**src/rtl/counter_bus_master.sv**
```systemverilog
// Bus initiator for the counter peripheral: one select/ack transaction at a time from a
// valid/ready command port, with timeout errors and automatic status reads on interrupt edges.
module counter_bus_master #(
  parameter int         TIMEOUT  = 15,
  parameter logic [3:0] IRQ_ADDR = 4'h0,
  parameter bit         IRQ_EN   = 1'b1
) (
  input  logic        i_sysclk,
  input  logic        i_sysrst,
  input  logic        i_cmd_valid,
  output logic        o_cmd_ready,
  input  logic        i_cmd_wr,
  input  logic [3:0]  i_cmd_addr,
  input  logic [15:0] i_cmd_data,
  output logic        o_rsp_valid,
  input  logic        i_rsp_ready,
  output logic [15:0] o_rsp_data,
  output logic        o_rsp_err,
  output logic        o_rsp_irq,
  output logic        o_bus_select,
  output logic        o_bus_wr,
  output logic [3:0]  o_reg_addr,
  output logic [15:0] o_bus_data,
  input  logic [15:0] i_bus_data,
  input  logic        i_bus_ack,
  input  logic        i_int_flg
);

  localparam int                 CNT_W    = $clog2(TIMEOUT + 1);
  localparam logic [CNT_W-1:0]   CNT_LAST = CNT_W'(TIMEOUT - 1);

  typedef enum logic [1:0] {
    S_IDLE,
    S_ISSUE,
    S_RESP
  } state_e;

  state_e            state_q, state_d;
  logic [CNT_W-1:0]  cnt_q, cnt_d;
  logic              wr_q, wr_d;
  logic [3:0]        addr_q, addr_d;
  logic [15:0]       wdata_q, wdata_d;
  logic              is_irq_q, is_irq_d;
  logic [15:0]       rsp_data_q, rsp_data_d;
  logic              rsp_err_q, rsp_err_d;
  logic              rsp_irq_q, rsp_irq_d;
  logic              int_q;
  logic              irq_pend_q, irq_pend_d;
  logic              int_rise;
  logic              irq_clr;

  assign int_rise = IRQ_EN && i_int_flg && !int_q;

  always_comb begin
    // NOTE: every signal gets its hold value first so no path through the case infers a latch.
    state_d    = state_q;
    cnt_d      = cnt_q;
    wr_d       = wr_q;
    addr_d     = addr_q;
    wdata_d    = wdata_q;
    is_irq_d   = is_irq_q;
    rsp_data_d = rsp_data_q;
    rsp_err_d  = rsp_err_q;
    rsp_irq_d  = rsp_irq_q;
    irq_clr    = 1'b0;

    case (state_q)
      S_IDLE: begin
        // A pending interrupt read always goes ahead of a waiting host command.
        if (irq_pend_q) begin
          state_d  = S_ISSUE;
          wr_d     = 1'b0;
          addr_d   = IRQ_ADDR;
          wdata_d  = 16'h0;
          is_irq_d = 1'b1;
          cnt_d    = '0;
          irq_clr  = 1'b1;
        end else if (i_cmd_valid && o_cmd_ready) begin
          state_d  = S_ISSUE;
          wr_d     = i_cmd_wr;
          addr_d   = i_cmd_addr;
          wdata_d  = i_cmd_wr ? i_cmd_data : 16'h0;
          is_irq_d = 1'b0;
          cnt_d    = '0;
        end
      end

      S_ISSUE: begin
        // Ack is checked first so an ack on the timeout edge still completes cleanly.
        if (i_bus_ack) begin
          state_d    = S_RESP;
          rsp_data_d = wr_q ? 16'h0 : i_bus_data;
          rsp_err_d  = 1'b0;
          rsp_irq_d  = is_irq_q;
        end else if (cnt_q == CNT_LAST) begin
          state_d    = S_RESP;
          rsp_data_d = 16'h0;
          rsp_err_d  = 1'b1;
          rsp_irq_d  = is_irq_q;
        end else begin
          cnt_d = cnt_q + 1'b1;
        end
      end

      S_RESP: begin
        if (i_rsp_ready) begin
          state_d    = S_IDLE;
          rsp_data_d = 16'h0;
          rsp_err_d  = 1'b0;
          rsp_irq_d  = 1'b0;
        end
      end

      default: state_d = S_IDLE;
    endcase

    // A new edge on the same cycle the pending read is launched re-arms it.
    irq_pend_d = IRQ_EN && (int_rise || (irq_pend_q && !irq_clr));
  end

  // NOTE: sequential state uses non-blocking assignments only, so every flop samples pre-edge values.
  always_ff @(posedge i_sysclk or posedge i_sysrst) begin
    if (i_sysrst) begin
      state_q    <= S_IDLE;
      cnt_q      <= '0;
      wr_q       <= 1'b0;
      addr_q     <= 4'h0;
      wdata_q    <= 16'h0;
      is_irq_q   <= 1'b0;
      rsp_data_q <= 16'h0;
      rsp_err_q  <= 1'b0;
      rsp_irq_q  <= 1'b0;
      int_q      <= 1'b0;
      irq_pend_q <= 1'b0;
    end else begin
      state_q    <= state_d;
      cnt_q      <= cnt_d;
      wr_q       <= wr_d;
      addr_q     <= addr_d;
      wdata_q    <= wdata_d;
      is_irq_q   <= is_irq_d;
      rsp_data_q <= rsp_data_d;
      rsp_err_q  <= rsp_err_d;
      rsp_irq_q  <= rsp_irq_d;
      int_q      <= i_int_flg;
      irq_pend_q <= irq_pend_d;
    end
  end

  assign o_cmd_ready  = (state_q == S_IDLE) && !irq_pend_q && !i_sysrst;
  assign o_bus_select = (state_q == S_ISSUE);
  assign o_bus_wr     = (state_q == S_ISSUE) && wr_q;
  assign o_reg_addr   = addr_q;
  assign o_bus_data   = wdata_q;
  assign o_rsp_valid  = (state_q == S_RESP);
  assign o_rsp_data   = rsp_data_q;
  assign o_rsp_err    = rsp_err_q;
  assign o_rsp_irq    = rsp_irq_q;

endmodule
```
**config.mk**
```make
export PLATFORM = asap7
export DESIGN_NAME = counter_bus_master
export DESIGN_NICKNAME = d
export VERILOG_FILES = /design/src/rtl/counter_bus_master.sv
export SDC_FILE = /design/constraint.sdc
export NUM_CORES = 1
export LEC_CHECK = 0
export BUFFER_PORTS_ARGS = -buffer_cell BUFx2_ASAP7_75t_R
export CORE_MARGIN = 1.5
export CORE_UTILIZATION = 52
export CORNER = WC
export CTS_CLUSTER_SIZE = 24
export DETAILED_ROUTE_END_ITERATION = 6
export GPL_TIMING_DRIVEN = 0
export PLACE_DENSITY = 0.78
export SLEW_MARGIN = 20
export SYNTH_ARGS = -nofsm -noshare
export SYNTH_HDL_FRONTEND = slang
export SYNTH_SLANG_ARGS = --single-unit
```
**constraint.sdc**
```tcl
# times in ps, capacitances in fF
create_clock -name i_sysclk -period 715 [get_ports i_sysclk]
set_clock_uncertainty 20 [all_clocks]
set_input_delay 71.5 -clock i_sysclk [delete_from_list [all_inputs] [get_ports i_sysclk]]
set_output_delay 71.5 -clock i_sysclk [all_outputs]
set_load 0.5 [all_outputs]
```
**asap7_excerpts/config.mk**
```make
# From asap7/config.mk (excerpt)
# A value set with ?= is a default, which the design's own settings replace.
export DONT_USE_CELLS          = *x1p*_ASAP7* *xp*_ASAP7*
export DONT_USE_CELLS          += SDF* ICG*
export IO_PLACER_H             ?= M4
export IO_PLACER_V             ?= M5
export MIN_ROUTING_LAYER       ?= M2
export MIN_CLK_ROUTING_LAYER   ?= M4
export MAX_ROUTING_LAYER       ?= M7
```
**asap7_excerpts/tech.lef**
```lef
# From asap7/lef/asap7_tech_1x_201209.lef (excerpt)
LAYER M1
  TYPE ROUTING ;
  DIRECTION VERTICAL ;
  PITCH 0.036 ;
  WIDTH 0.018 ;
END M1
LAYER M2
  TYPE ROUTING ;
  DIRECTION HORIZONTAL ;
  WIDTH 0.018 ;
  PITCH 0.045 0.036 ;
END M2
LAYER M3
  TYPE ROUTING ;
  DIRECTION VERTICAL ;
  PITCH 0.036 ;
  WIDTH 0.018 ;
END M3
LAYER M4
  TYPE ROUTING ;
  DIRECTION HORIZONTAL ;
  PITCH 0.048 ;
  WIDTH 0.024 ;
END M4
LAYER M5
  TYPE ROUTING ;
  DIRECTION VERTICAL ;
  PITCH 0.048 ;
  WIDTH 0.024 ;
END M5
LAYER M6
  TYPE ROUTING ;
  DIRECTION HORIZONTAL ;
  PITCH 0.064 ;
  WIDTH 0.032 ;
END M6
LAYER M7
  TYPE ROUTING ;
  DIRECTION VERTICAL ;
  PITCH 0.064 ;
  WIDTH 0.032 ;
  TYPE ROUTING ;
  DIRECTION VERTICAL ;
END M7
# From asap7/lef/asap7sc7p5t_28_R_1x_220121a.lef (excerpt)
SITE asap7sc7p5t
  CLASS CORE ;
  SIZE 0.054 BY 0.270 ;
END asap7sc7p5t
```
**asap7_excerpts/setRC.tcl**
```tcl
# From asap7/setRC.tcl (excerpt)
# kohm/um and fF/um, for estimates until the routed wires are extracted.
set_layer_rc -layer M2 -resistance 4.62311E-02 -capacitance 1.84542E-01
set_layer_rc -layer M3 -resistance 3.63251E-02 -capacitance 1.53955E-01
set_layer_rc -layer M4 -resistance 2.03083E-02 -capacitance 1.89434E-01
set_layer_rc -layer M5 -resistance 1.93005E-02 -capacitance 1.71593E-01
set_layer_rc -layer M6 -resistance 1.18619E-02 -capacitance 1.76146E-01
set_layer_rc -layer M7 -resistance 1.25311E-02 -capacitance 1.47030E-01
set_wire_rc -signal -resistance 3.23151E-02 -capacitance 1.73323E-01
set_wire_rc -clock -resistance 5.13971E-02 -capacitance 1.44549E-01
```
**asap7_excerpts/cells.lib**
```liberty
/* Parts of the Liberty data used for synthesis and timing (excerpt, values as in the source).
   Cells: for some kinds of gate, the type with the most total area after synthesis of the first
   run. It also covers part of the worst setup path after synthesis of the first run. Delay tables
   are given for some arcs of that path. Of an arc's conditions, only those that set its delay on
   the path are kept. Units and nominal conditions, the same in each file, are given once.
   Everything else is left out. */
/* asap7/lib/NLDM/asap7sc7p5t_AO_RVT_SS_nldm_211120.lib.gz */
library (asap7sc7p5t_AO_RVT_SS_nldm_211120) {
  delay_model : table_lookup;
  capacitive_load_unit (1,ff);
  leakage_power_unit : "1pW";
  time_unit : "1ps";
  voltage_unit : "1V";
  input_threshold_pct_fall : 50;
  input_threshold_pct_rise : 50;
  nom_temperature : 100;
  nom_voltage : 0.63;
  output_threshold_pct_fall : 50;
  output_threshold_pct_rise : 50;
  slew_lower_threshold_pct_fall : 10;
  slew_lower_threshold_pct_rise : 10;
  slew_upper_threshold_pct_fall : 90;
  slew_upper_threshold_pct_rise : 90;
  operating_conditions (PVT_0P63V_100C) {
    process : 1;
    temperature : 100;
    voltage : 0.63;
  }
  lu_table_template (delay_template_7x7_x1) {
    variable_1 : input_net_transition;
    variable_2 : total_output_net_capacitance;
  }
  cell (AO32x1_ASAP7_75t_R) {
    area : 0.11664;
    leakage_power () {
      value : 1602.66;
    }
    pin (Y) {
      direction : output;
      function : "(A1 * A2 * A3) + (B1 * B2)";
      timing () {
        related_pin : "A3";
        timing_sense : positive_unate;
        timing_type : combinational;
        when : "(A1 * A2 * B1 * !B2)";
        cell_rise (delay_template_7x7_x1) {
          index_1 ("5, 10, 20, 40, 80, 160, 320");
          index_2 ("0.72, 1.44, 2.88, 5.76, 11.52, 23.04, 46.08");
          values ( \
            "33.3711, 39.2808, 49.5612, 68.5619, 105.628, 179.342, 326.521", \
            "34.5884, 40.4984, 50.7772, 69.7804, 106.848, 180.564, 327.741", \
            "36.7287, 42.633, 52.9088, 71.9249, 108.995, 182.714, 329.89", \
            "40.5242, 46.4387, 56.7447, 75.7345, 112.88, 186.613, 333.735", \
            "46.6712, 52.7477, 63.2249, 82.3337, 119.478, 193.188, 340.372", \
            "55.6351, 61.9372, 72.7572, 91.9875, 129.297, 203.032, 350.275", \
            "67.7465, 74.6689, 85.8185, 105.599, 142.882, 216.939, 364.268" \
          );
        }
      }
    }
    pin (A1) {
      direction : input;
      capacitance : 0.466978;
    }
    pin (A2) {
      direction : input;
      capacitance : 0.382854;
    }
    pin (A3) {
      direction : input;
      capacitance : 0.431154;
    }
    pin (B1) {
      direction : input;
      capacitance : 0.415392;
    }
    pin (B2) {
      direction : input;
      capacitance : 0.373094;
    }
  }
}
/* asap7/lib/NLDM/asap7sc7p5t_INVBUF_RVT_SS_nldm_220122.lib.gz */
library (asap7sc7p5t_INVBUF_RVT_SS_nldm_211120) {
  lu_table_template (delay_template_7x7_x1) {
    variable_1 : input_net_transition;
    variable_2 : total_output_net_capacitance;
  }
  cell (BUFx2_ASAP7_75t_R) {
    area : 0.0729;
    leakage_power () {
      value : 1885.9;
    }
    pin (Y) {
      direction : output;
      function : "A";
      timing () {
        related_pin : "A";
        timing_sense : positive_unate;
        timing_type : combinational;
        cell_rise (delay_template_7x7_x1) {
          index_1 ("5, 10, 20, 40, 80, 160, 320");
          index_2 ("1.44, 2.88, 5.76, 11.52, 23.04, 46.08, 92.16");
          values ( \
            "24.4071, 29.7048, 39.3654, 58.0474, 95.0163, 168.819, 316.285", \
            "26.3042, 31.6256, 41.1868, 59.9505, 96.839, 170.67, 318.201", \
            "29.897, 35.1704, 44.8399, 63.53, 100.531, 174.337, 321.807", \
            "36.702, 41.9959, 51.6744, 70.2806, 107.291, 181.112, 328.579", \
            "46.8935, 52.3365, 62.1418, 80.8792, 117.768, 191.583, 339.081", \
            "60.9308, 66.7068, 76.5867, 95.437, 132.318, 205.994, 353.48", \
            "79.8397, 86.3696, 96.8407, 115.442, 152.355, 226.391, 373.977" \
          );
        }
      }
    }
    pin (A) {
      direction : input;
      capacitance : 0.5065;
    }
  }
  cell (INVx1_ASAP7_75t_R) {
    area : 0.04374;
    leakage_power () {
      value : 707.158;
    }
    pin (Y) {
      direction : output;
      function : "!A";
    }
    pin (A) {
      direction : input;
      capacitance : 0.578766;
    }
  }
}
/* asap7/lib/NLDM/asap7sc7p5t_OA_RVT_SS_nldm_211120.lib.gz */
library (asap7sc7p5t_OA_RVT_SS_nldm_211120) {
  cell (OA21x2_ASAP7_75t_R) {
    area : 0.10206;
    leakage_power () {
      value : 2495.68;
    }
    pin (Y) {
      direction : output;
      function : "(A1 * B) + (A2 * B)";
    }
    pin (A1) {
      direction : input;
      capacitance : 0.513005;
    }
    pin (A2) {
      direction : input;
      capacitance : 0.542924;
    }
    pin (B) {
      direction : input;
      capacitance : 0.531608;
    }
  }
}
/* asap7/lib/NLDM/asap7sc7p5t_SEQ_RVT_SS_nldm_220123.lib */
library (asap7sc7p5t_SEQ_RVT_SS_nldm_220123) {
  cell (DFFASRHQNx1_ASAP7_75t_R) {
    area : 0.37908;
    leakage_power () {
      value : 4004.39;
    }
    pin (QN) {
      direction : output;
      function : "IQN";
    }
    pin (CLK) {
      direction : input;
      capacitance : 0.433982;
    }
    pin (D) {
      direction : input;
      capacitance : 0.527811;
    }
    pin (RESETN) {
      direction : input;
      capacitance : 0.704025;
    }
    pin (SETN) {
      direction : input;
      capacitance : 1.02641;
    }
    ff (IQN,IQNN) {
      clear : "!SETN";
      clocked_on : "CLK";
      next_state : "!D";
      preset : "!RESETN";
    }
  }
}
```
# Yosys cells after proc, flatten, opt, wreduce, memory -nomap -nowiden

Cells that the tools add are included.

Input bits: 43
Logic and storage cells: 73
Register bits after elaboration: 48
Output and inout bits: 42

Multiplexer cells: 34
Equal/unequal tests: 8
Reduce and logical (&&, ||, !) cells: 19
$add $sub $neg: 1

Operator list:

| kind                | count |
|---|---|
| $mux 16             | 7 |
| $pmux 16 s2         | 1 |
| $mux 4              | 6 |
| $mux 1              | 11 |
| $mux 2              | 5 |
| $pmux 4 s2          | 1 |
| $logic_and 1x1->1   | 6 |
| $pmux 2 s3          | 1 |
| $reduce_and 3->1    | 2 |
| $reduce_bool 2->1   | 3 |
| $add 4x1->4 const B | 1 |
| $eq 4x4->1 const B  | 1 |
| $logic_not 1->1     | 4 |
| $ne 2x2->1 const B  | 2 |
| $pmux 1 s2          | 2 |
| $reduce_and 4->1    | 1 |
| $ne 3x1->1 const B  | 1 |
| $ne 3x3->1 const B  | 1 |
| $eq 2x1->1 const B  | 1 |
| $eq 2x2->1 const B  | 1 |
| $logic_not 2->1     | 1 |
| $ne 2x1->1 const B  | 1 |
| $reduce_and 2->1    | 1 |
| $logic_or 1x1->1    | 1 |

# Logic depth before layout (Yosys ltp)

Gate-level depths: netlist of the first run.

Depth after elaboration: 7
Gate-level depth with buffers: 8
Gate-level depth less buffers: 5

# Worst setup path before layout of the first run

Ideal clock, no wire load.

Path type: input-to-reg
Start point: input i_sysrst
End point: register wdata_q[10], in the netlist o_bus_data[10]
Path buffers: 3
Arrival: 555.1 ps
Data required time: 661.7 ps
Stages: 7
Library setup time: 33.3 ps
Slack: 106.6 ps
Cell sequence: INVx1 > AND3x1 > BUFx4f > AND2x4 > BUFx6f > AO32x1 > BUFx2

Word-level cells in the longest chain between the ends: 5

RTL lines:

| item                        | line | text |
|---|---|---|
| start: declaration          | 9    | `input logic i_sysrst,` |
| $logic_not 1->1             | 150  | `assign o_cmd_ready = (state_q == S_IDLE) && !irq_pend_q && !i_sysrst;` |
| $logic_and 1x1->1           | 150  |  |
| via o_cmd_ready             | 11   | `output logic o_cmd_ready,` |
| $logic_and 1x1->1           | 78   | `end else if (i_cmd_valid && o_cmd_ready) begin` |
| $reduce_bool 2->1 (no line) | --   |  |
| $reduce_and 2->1 (no line)  | --   |  |
| end signal: assignment      | 140  | `wdata_q <= wdata_d;` |
| end: declaration            | 42   | `logic [15:0] wdata_q, wdata_d;` |

The timed path passes the listed nets, and every way through them passes these cells.
A chain may end at the register's enable or synchronous reset.

# Worst setup path after layout of the first run

Start point: register state_q[0]
End point: output o_bus_select

Word-level cells in the longest chain between the ends: 1

RTL lines:

| item                     | line | text |
|---|---|---|
| start: declaration       | 38   | `state_e state_q, state_d;` |
| start signal: assignment | 136  | `state_q <= state_d;` |
| $eq 2x1->1               | 151  | `assign o_bus_select = (state_q == S_ISSUE);` |
| end: declaration         | 20   | `output logic o_bus_select,` |

No other way between the ends.

# Cells and area after synthesis of the first run, for the excerpt's cell types

Instances and area:

| cell                          | count | area of all instances (µm²) |
|---|---|---|
| DFFASRHQNx1                   | 48    | 18.196 |
| AO32x1                        | 22    | 2.566 |
| INVx1                         | 47    | 2.056 |
| BUFx2                         | 27    | 1.968 |
| OA21x2                        | 16    | 1.633 |
| types not in the excerpt (26) | 70    | 8.296 |
| total                         | 230   | 34.715 |

# Worst setup path after synthesis of the first run, arc by arc

Ideal clock, no wire load.

Path type: input-to-reg
Arrival at the input port: 71.5 ps

Arc by arc:

| cell   | arc   | edge in and out | slew at the input (ps) | load (fF) | cell delay (ps) |
|---|---|---|---|---|---|
| INVx1  | A->Y  | fall->rise      | 0.0                    | 34.82     | 226.1 |
| AND3x1 | B->Y  | rise->rise      | 494.6                  | 0.95      | 98.4 |
| BUFx4f | A->Y  | rise->rise      | 35.1                   | 3.57      | 35.0 |
| AND2x4 | B->Y  | rise->rise      | 19.4                   | 4.14      | 34.0 |
| BUFx6f | A->Y  | rise->rise      | 22.4                   | 4.78      | 29.4 |
| AO32x1 | A3->Y | rise->rise      | 17.8                   | 0.51      | 34.5 |
| BUFx2  | A->Y  | rise->rise      | 19.0                   | 0.53      | 26.2 |

Arrival: 555.1 ps
Data required time: 661.7 ps
Slack: 106.6 ps

==> impl_metrics.csv, run 1 <==
group,metric,value,unit
yosys,seq_area_frac_synth,52.4,%
clock_network,root_buffer,"BUFx2",
sta,drv_slew,0,
power,p_per_area,5980,nW/um^2
detailed_routing,via_count,2705,
setup_path,worstSetupStartpoint,"state_q[0]$_DFFE_PP0P_",
sta,setup_violations,0,
placement,finalWeightedCongestion,0.533,
power,ir_drop,1460,uV
global_routing,grt_max_degree,21,
final_layout,area_growth_syn_to_layout,33.0,%
clock_network,htreeDepth,2,
clock_network,clock_sinks,48,
clock_network,cts_made_buffers,5,
die,die_y,11.2,um
sta,maxSlewHeadroom,71.3,%
clock_network,tritoncts,"done",
power,switching_share,34.9,%
die,die_w,11.2,um
placement,hpwl,609,um
global_routing,grt_first_pass_wirelength,1230,um
detailed_routing,drc,0,
yosys,syn_area,34.7,um^2
die,coreArea,63.8,um^2
final_layout,layout-drive-gt1-share,44.4,%
yosys,syn_inst,230,
global_routing,first_global_vias,2575,
global_routing,grt_usage,7.56,%
global_routing,grt-ovfl-total,0,
sta,timing.hold.ws,9.29,ps
power,pwr-share-seq,35.9,%
yosys,synth_seq_cells,48,
outcome,outcome,"finished, final reports clean",
yosys,ys.flop_type,"DFFASRHQNx1",
yosys,avgSynthCellArea,0.151,um^2
min_path,min_path_type,"in2reg",
power,power.switching,96.3,uW
clock_network,cts_buffer_depth,2,
clock_network,clkTransAtPathRegs,70,ps
setup_path,worstPathMaxFanout,9,
min_path,hold_start,"i_int_flg",
die,start_util,54.4,%
setup_path,path_class,"reg2out",
detailed_routing,routedWlPerCell,1.71,um
yosys,yosys_warnings,1,
sta,rsz0062_at_grt,"false",
setup_path,reg2reg_from,"cnt_q[1]$_DFFE_PP0P_",
clock_network,cts_resized,0,
placement,io_buffers,84,
sta,hold_violations,0,
setup_path,cp-start-kind,"flop",
detailed_routing,viasPerCell,6.23,
final_layout,diodes,0,
detailed_routing,routed_wl,744,um
clock_network,clk_latency,84,ps
detailed_routing,drt_iter0_markers,78,
yosys,yosys.cell_types.count,31,
die,ios,85,
setup_path,required,624,ps
yosys,async_flop_share,100,%
power,leakagePower,458,nW
final_layout,nNetsFinal,418,
setup_path,cp_data_arrival_time,370,ps
setup_path,rrSetupSlack,266,ps
power,p_int,179,uW
sta,timing.final.crit_share,64.5,%
sta,fin_crit,461,ps
power,p_clk_share,11.1,%
die,rows,29,
die,die-area,125,um^2
setup_path,endpoint_kind,"primary output",
detailed_routing,drtPass1Iterations,4,
flow_run,maxCapViolCount,0,
power,combPwrFrac,53.0,%
sta,max_freq,2170,MHz
sta,worst_slew_pin_slew,91.8,ps
power,p_total,276,uW
detailed_routing,ant_nets,0,
## worst max-delay path, cell delays in order (launching register included)
cell	delay, ps
DFFASRHQNx1	106
BUFx6f	40
INVx1	36
NAND2x1	33
INVx1	33
BUFx2	35
## placed cells by master, fill, tap and decap left out, types with 6 or more instances in the layout
master / n
DFFASRHQNx1: 48
AO221x1: 15
INVx1: 46
OA21x2: 16
NAND2x1: 6
TIEHIx1: 48
BUFx2: 121
AO32x1: 22
## Yosys cell counts (3+ instances only)
cell type	number	share of area, %
AO21x1	3	0.76
BUFx2	27	5.7
AND2x2	4	1.0
AND3x1	3	0.76
BUFx3	4	1.0
AO221x1	15	6.3
BUFx6f	4	1.7
OAI21x1	4	1.3
OA21x2	16	4.7
INVx1	47	5.9
NAND2x1	6	1.5
OR3x1	4	1.0
DFFASRHQNx1	48	52
OR2x2	3	0.76
AO32x1	22	7.4
## routing by layer
metal | global-route usage [%] | vias to the layer above | part of all wire [%] | wire [um]
M5 | 2.53 | 0 | 5.4 | 40
M2 | 16.2 | 1449 | 35 | 259
M7 | 0 | - | 0 | 0
M4 | 4.68 | 39 | 15 | 113
M3 | 14.0 | 200 | 44 | 331
M1 | - | 1017 | - | -
M6 | 0 | 0 | 0 | 0
## power by group through the flow
stage               Combinational, mW  Sequential, mW  Clock, mW
floorplan                       0.107           0.100          0
global placement                0.144           0.101          0
detailed placement              0.146           0.101          0
CTS                             0.147          0.0992     0.0310
global route                    0.156           0.100     0.0331
finish                          0.146          0.0991     0.0308
## timing repair
action,CTS,global route
endpoints found under the setup margin,0,0
hold buffers,5,0
endpoints found under the hold margin,17,0
setup buffers,0,0
## cell families (layout without fill, tap and decap cells)
group | after synthesis | count (layout) | synth area share [%]
compound gates | 69 | 69 | 24.6
buf+inv | 83 | 182 | 14.6
flops | 48 | 48 | 52.4
other cells | 1 | 48 | 0.126
simple gates | 29 | 29 | 8.27
## final timing paths
| path | to | depth (start not counted) |
|---|---|---|
| setup / recovery | o_bus_select | 5 |
| hold / removal | int_q$_DFF_PP0_ | 3 |
| setup reg to reg | o_rsp_data[7]$_DFFE_PP0P_ | 6 |
| hold reg to reg | is_irq_q$_DFFE_PP0P_ | 1 |
| max in group asynchronous | o_rsp_data[5]$_DFFE_PP0P_ | 5 |
| min in group asynchronous | o_bus_data[2]$_DFFE_PP0P_ | 4 |
## flip-flops by register name, summed over array words and instances, names as in the netlist, 2 cells and up
signal	count
o_bus_data	16
o_rsp_data	16
cnt_q	4
o_reg_addr	4
state_q	2
## stage by stage
step                setup WS [ps]  setup TNS (ps)  area (um^2)  instances  utilization [%]
CTS                           256               0         46.2        434             72.3
global route                  235               0         46.2        434             72.3
global placement            -4.55           -34.9         44.6        419             69.8
detailed placement            259               0         45.1        421             70.6
floorplan                     107               0         36.8        277                -
finish                        254               0         46.2        434             72.3
## area by class of cell
| class | count | area, um^2 |
|---|---|---|
| clock buffer | 6 | 0.539 |
| timing repair buffer | 91 | 6.95 |
| multi-input combinational | 98 | 11.4 |
| fill | 345 | 17.7 |
| tap | 58 | 1.69 |
| sequential | 48 | 18.2 |
| clock inverter | 2 | 0.175 |
| inverter | 47 | 2.08 |
| tie | 48 | 2.10 |
| buffer | 36 | 3.02 |
No activity file was read; power rests on OpenSTA's default activity.
==> run 2: changes to the inputs <==
==> constraint.sdc (replaced) <==
# times in ps, capacitances in fF
create_clock -name i_sysclk -period 450 [get_ports i_sysclk]
set_clock_uncertainty 20 [all_clocks]
set_input_delay 45 -clock i_sysclk [delete_from_list [all_inputs] [get_ports i_sysclk]]
set_output_delay 45 -clock i_sysclk [all_outputs]
set_load 0.5 [all_outputs]
==> run 2 against run 1 <==
Compared with the run above:
- combinational power is 66% higher
- non-clock buffer count is 46 higher
- clock power is 58% higher
- sequential share of layout area is 2.7 points lower
- global-route usage is 0.47 points higher
- die area stayed put
- sequential power is 58% higher
- via count is 7.7% higher
- core utilization is 5.3 points higher
- wire length is 10% higher
- hold slack better by 2.4 ps
- largest cell class unchanged
- largest power group unchanged
==> impl_metrics.csv, run 2 (synthesis gave the netlist of run 1 again) <==
group,metric,value,unit
outcome,outcome,"finished, final reports clean",
sta,hold_violations,0,
power,p_per_area,9050,nW/um^2
power,leakagePower,504,nW
final_layout,diodes,0,
die,rows,29,
setup_path,path_class,"reg2reg",
clock_network,tritoncts,"done",
global_routing,grt_max_degree,21,
flow_run,maxCapViolCount,0,
power,ir_drop,2360,uV
detailed_routing,routed_wl,820,um
min_path,min_path_type,"in2reg",
setup_path,cp_data_arrival_time,469,ps
detailed_routing,wl_m3,381,um
setup_path,endpoint_kind,"flop",
detailed_routing,routedWlPerCell,1.71,um
clock_network,cts_buffer_depth,2,
final_layout,layout-drive-gt1-share,50.7,%
power,combPwrFrac,54.0,%
power,pwr-share-seq,35.1,%
setup_path,cp-start-kind,"flop",
die,die-area,125,um^2
detailed_routing,via_count,2914,
die,die_w,11.2,um
sta,rsz0062_at_grt,"false",
final_layout,nNetsFinal,464,
detailed_routing,ant_nets,0,
final_layout,multiInputGateArea,11.4,um^2
clock_network,htreeDepth,2,
power,power.switching,157,uW
detailed_routing,wl_m2,275,um
sta,maxSlewHeadroom,73.9,%
clock_network,root_buffer,"BUFx2",
detailed_routing,wl_m4,115,um
sta,worst_slew_pin_slew,83.5,ps
placement,finalWeightedCongestion,0.541,
final_layout,seqCellArea,18.2,um^2
clock_network,clk_latency,85,ps
sta,max_freq,2340,MHz
detailed_routing,drc,0,
clock_network,cts_made_buffers,5,
final_layout,final_cell_mix,"BUFx2, DFFASRHQNx1, TIEHIx1, INVx1, AO32x1",
final_layout,n_fill_cell,324,
global_routing,grt_usage,8.03,%
power,p_int,291,uW
die,start_util,54.4,%
global_routing,grt-ovfl-total,0,
global_routing,grt_first_pass_wirelength,1310,um
detailed_routing,drtPass1Iterations,4,
die,coreArea,63.8,um^2
power,switching_share,34.9,%
clock_network,clkTransAtPathRegs,68,ps
placement,io_buffers,84,
die,die_y,11.2,um
detailed_routing,viasPerCell,6.07,
final_layout,area_growth_syn_to_layout,42.8,%
power,p_clk_share,10.9,%
sta,fin_crit,428,ps
final_layout,fin_util,77.6,%
die,ios,85,
setup_path,worstPathMaxFanout,10,
sta,setup_violations,0,
global_routing,first_global_vias,2820,
placement,hpwl,600,um
clock_network,clock_sinks,48,
sta,drv_slew,0,
placement,dp.cells,421,
detailed_routing,drt_iter0_markers,76,
final_layout,layout_commonest_cell,"BUFx2",
power,p_total,449,uW
setup_path,required,491,ps
sta,timing.final.crit_share,95.1,%
final_layout,stdcell_count,480,
## run 2: worst paths after layout
kind                                         from                    endpoint  slack, ps  cells past startpoint
max                        state_q[0]$_DFFE_PP0P_  o_bus_data[13]$_DFFE_PP0P_         22                      8
min                                 i_cmd_data[9]   o_bus_data[9]$_DFFE_PP0P_         12                      4
max reg2reg                state_q[0]$_DFFE_PP0P_  o_bus_data[13]$_DFFE_PP0P_         22                      8
min reg2reg                  irq_pend_q$_DFF_PP0_        is_irq_q$_DFFE_PP0P_         63                      1
max in group asynchronous                i_sysrst            wr_q$_DFFE_PP0P_        342                      5
min in group asynchronous                i_sysrst   o_bus_data[5]$_DFFE_PP0P_         12                      5
## run 2: worst max-delay path: stages, from the launching register on
cell,delay [ps]
DFFASRHQNx1,99
BUFx6f,37
AND2x4,34
AND3x1,40
BUFx4f,34
AND2x4,38
BUFx6f,33
AO32x1,38
BUFx2,28
## run 2: what timing repair did
action | 4_1_cts | 5_1_grt
setup buffers | 0 | 3
endpoints found under the hold margin | 81 | 13
setup endpoints to repair | 0 | 9
resized for setup | 0 | 1
hold buffers | 44 | 4
## run 2: final cells by class
type / instances / share of cell area, %
Inverter: 47 / 4.21
Tie cell: 48 / 4.24
Buffer: 36 / 6.09
Clock buffer: 7 / 1.24
Timing Repair Buffer: 137 / 20.9
Multi-Input combinational cell: 98 / 23.0
Tap cell: 58 / 3.41
Sequential cell: 48 / 36.7
Clock inverter: 1 / 0.177
## run 2: through the flow
stage	setup slack, ps	hold slack [ps]	instance area, um^2	TNS (ps)
final	22.2	11.7	49.6	0
after global routing	5.65	0.689	49.6	0
after CTS	3.96	0.537	49.0	0
after detailed placement	14.4	34.9	45.1	0
after global placement	-72.5	34.7	44.6	-1047
after floorplan	7.82	6.14	36.8	0
## run 2: layer usage
metal / vias up / track usage [%] / part of all wire (%)
M7: - / 0 / 0
M6: 0 / 0 / 0
M5: 0 / 2.90 / 5.9
M4: 44 / 4.49 / 14
M3: 217 / 16.2 / 46
M2: 1544 / 15.8 / 34
M1: 1109 / - / -
## run 2: power by group through the flow
stage,sequential (mW),clock [mW],combinational [mW]
CTS,0.157,0.0488,0.238
floorplan,0.159,0,0.170
detailed placement,0.160,0,0.232
global placement,0.160,0,0.229
global route,0.159,0.0520,0.256
finish,0.157,0.0488,0.242
==> run 3: changes to the inputs <==
--- a/config.mk
+++ b/config.mk
@@ -9,11 +9,11 @@
 export CORE_MARGIN = 1.5
 export CORE_UTILIZATION = 52
 export CORNER = WC
+export CTS_BUF_LIST = BUFx4_ASAP7_75t_R
 export CTS_CLUSTER_SIZE = 24
 export DETAILED_ROUTE_END_ITERATION = 6
 export GPL_TIMING_DRIVEN = 0
 export PLACE_DENSITY = 0.78
-export SLEW_MARGIN = 20
 export SYNTH_ARGS = -nofsm -noshare
 export SYNTH_HDL_FRONTEND = slang
 export SYNTH_SLANG_ARGS = --single-unit
==> run 3 against run 2 <==
Compared with the run above:
- die area stayed put
- via count up 1.5%
- final area shrank 0.97%
- fmax shrank 1.6%
- count of clock-buffer cells in the layout is 1 lower
- combinational power hardly changed
- critical endpoint is now o_rsp_data[9]$_DFFE_PP0P_
- largest power group unchanged
- highest routed layer unchanged
==> impl_metrics.csv, run 3 (synthesis gave the netlist of run 1 again) <==
group,metric,value,unit
clock_network,tritoncts,"done",
setup_path,path_cells,"BUFx3 > INVx1 > AO21x1 > BUFx2 > AO221x1 > OA21x2",
sta,max_freq,2300,MHz
clock_network,htreeDepth,2,
outcome,outcome,"finished, final reports clean",
die,die_w,11.2,um
global_routing,grt_first_pass_wirelength,1290,um
detailed_routing,routed_wl,804,um
placement,hpwl,599,um
sta,maxSlewHeadroom,68.9,%
detailed_routing,wl_m4,117,um
die,ios,85,
setup_path,cp_data_arrival_time,472,ps
clock_network,cts_made_buffers,5,
die,rows,29,
sta,drv_slew,0,
min_path,min_path_type,"in2async",
setup_path,path_class,"reg2reg",
power,p_per_area,9160,nW/um^2
detailed_routing,wl_m2,273,um
power,leakagePower,498,nW
clock_network,clock_sinks,48,
final_layout,area_growth_syn_to_layout,41.4,%
detailed_routing,routedWlPerCell,1.70,um
detailed_routing,drt_iter0_markers,80,
global_routing,first_global_vias,2785,
setup_path,worstPathMaxFanout,10,
global_routing,grt_max_degree,21,
placement,io_buffers,84,
detailed_routing,drc,0,
final_layout,final_cell_mix,"BUFx2, DFFASRHQNx1, TIEHIx1, INVx1, AO32x1",
global_routing,grt-ovfl-total,0,
setup_path,cp-start-kind,"flop",
detailed_routing,ant_nets,0,
final_layout,n_fill_cell,327,
detailed_routing,drtPass1Iterations,4,
placement,finalWeightedCongestion,0.541,
sta,setup_violations,0,
global_routing,grt_usage,7.92,%
sta,timing.hold.ws,6.83,ps
setup_path,critPathMaxStageDelay,104,ps
setup_path,required,487,ps
setup_path,cp_top_family,"buffers and inverters",
die,start_util,54.4,%
clock_network,clk_latency,84,ps
final_layout,layout-drive-gt1-share,49.6,%
sta,fin_crit,435,ps
final_layout,nNetsFinal,457,
power,p_total,449,uW
die,coreArea,63.8,um^2
final_layout,layout_commonest_cell,"BUFx2",
setup_path,endpoint_kind,"flop",
sta,worst_slew_pin_slew,99.7,ps
final_layout,diodes,0,
detailed_routing,wl_m3,373,um
sta,rsz0062_at_grt,"false",
setup_path,cp_slowest_cell,"DFFASRHQNx1",
sta,hold_violations,0,
detailed_routing,viasPerCell,6.26,
clock_network,clkTransAtPathRegs,42,ps
clock_network,root_buffer,"BUFx4",
flow_run,maxCapViolCount,0,
sta,fin_tns_setup,0,ps
power,ir_drop,2560,uV
detailed_routing,via_count,2959,
clock_network,cts_buffer_depth,2,
clock_network,cts_resized,0,
die,die_y,11.2,um
die,die-area,125,um^2
setup_path,crit_buf_inv,3,
sta,timing.final.crit_share,96.6,%
run 3: changes by cell type in the layout (fill, tap and decap cells not counted), sizes merged:
| cell | previous run | this run |
|---|---|---|
| BUF | 180 | 172 |
| INV | 48 | 49 |
run 3: per-layer routing:
layer,share of wire (%),track usage [%]
M7,0,0
M5,5.0,2.73
M6,0,0
M2,34,16.0
M3,46,15.7
M4,15,4.52
run 3: timing repair:
| action | in CTS | in global routing |
|---|---|---|
| endpoints found under the hold margin | 50 | 1 |
| setup endpoints to repair | 0 | 9 |
| setup buffers | 0 | 1 |
| hold buffers | 42 | 1 |
run 3: cell type report:
| cell class | count | area [um^2] | area share, % |
|---|---|---|---|
| buffer | 36 | 3.02 | 6.15 |
| clock buffer | 6 | 0.612 | 1.25 |
| clock inverter | 2 | 0.146 | 0.297 |
| inverter | 47 | 2.07 | 4.22 |
| multi-input combinational | 98 | 11.4 | 23.2 |
| sequential | 48 | 18.2 | 37.1 |
| tap | 58 | 1.69 | 3.45 |
| tie | 48 | 2.10 | 4.28 |
| timing repair buffer | 130 | 9.84 | 20.1 |
run 3: worst paths after layout:
kind | depth (start not counted) | endpoint | slack (ps) | start
worst max-delay path | 6 | o_rsp_data[9]$_DFFE_PP0P_ | 15 | state_q[1]$_DFFE_PP0P_
worst min-delay path | 4 | irq_pend_q$_DFF_PP0_ | 7 | i_sysrst
worst max register to register | 6 | o_rsp_data[9]$_DFFE_PP0P_ | 15 | state_q[1]$_DFFE_PP0P_
worst min register to register | 1 | o_rsp_irq$_DFFE_PP0P_ | 65 | o_rsp_irq$_DFFE_PP0P_
max in group asynchronous | 5 | state_q[0]$_DFFE_PP0P_ | 296 | i_sysrst
min in group i_sysclk | 4 | o_rsp_data[15]$_DFFE_PP0P_ | 12 | i_rsp_ready
run 3: stage by stage:
stage	std cells	cell area, um^2	setup slack [ps]	util, %
floorplan	277	36.8	7.82	-
global route	473	49.1	3.01	76.9
finish	473	49.1	15.3	76.9
CTS	471	48.9	10.5	76.6
global placement	419	44.6	-72.5	69.9
detailed placement	421	45.1	7.92	70.6
run 3: where the power goes:
| group | internal, mW | leakage [nW] | switching, mW |
|---|---|---|---|
| combinational | 0.130 | 382 | 0.110 |
| clock | 0.0202 | 12.0 | 0.0315 |
| sequential | 0.143 | 104 | 0.0147 |
run 3: worst min-delay path: stages:
cell and delay [ps]:
BUFx2 23, BUFx2 26, BUFx2 27, INVx2 41
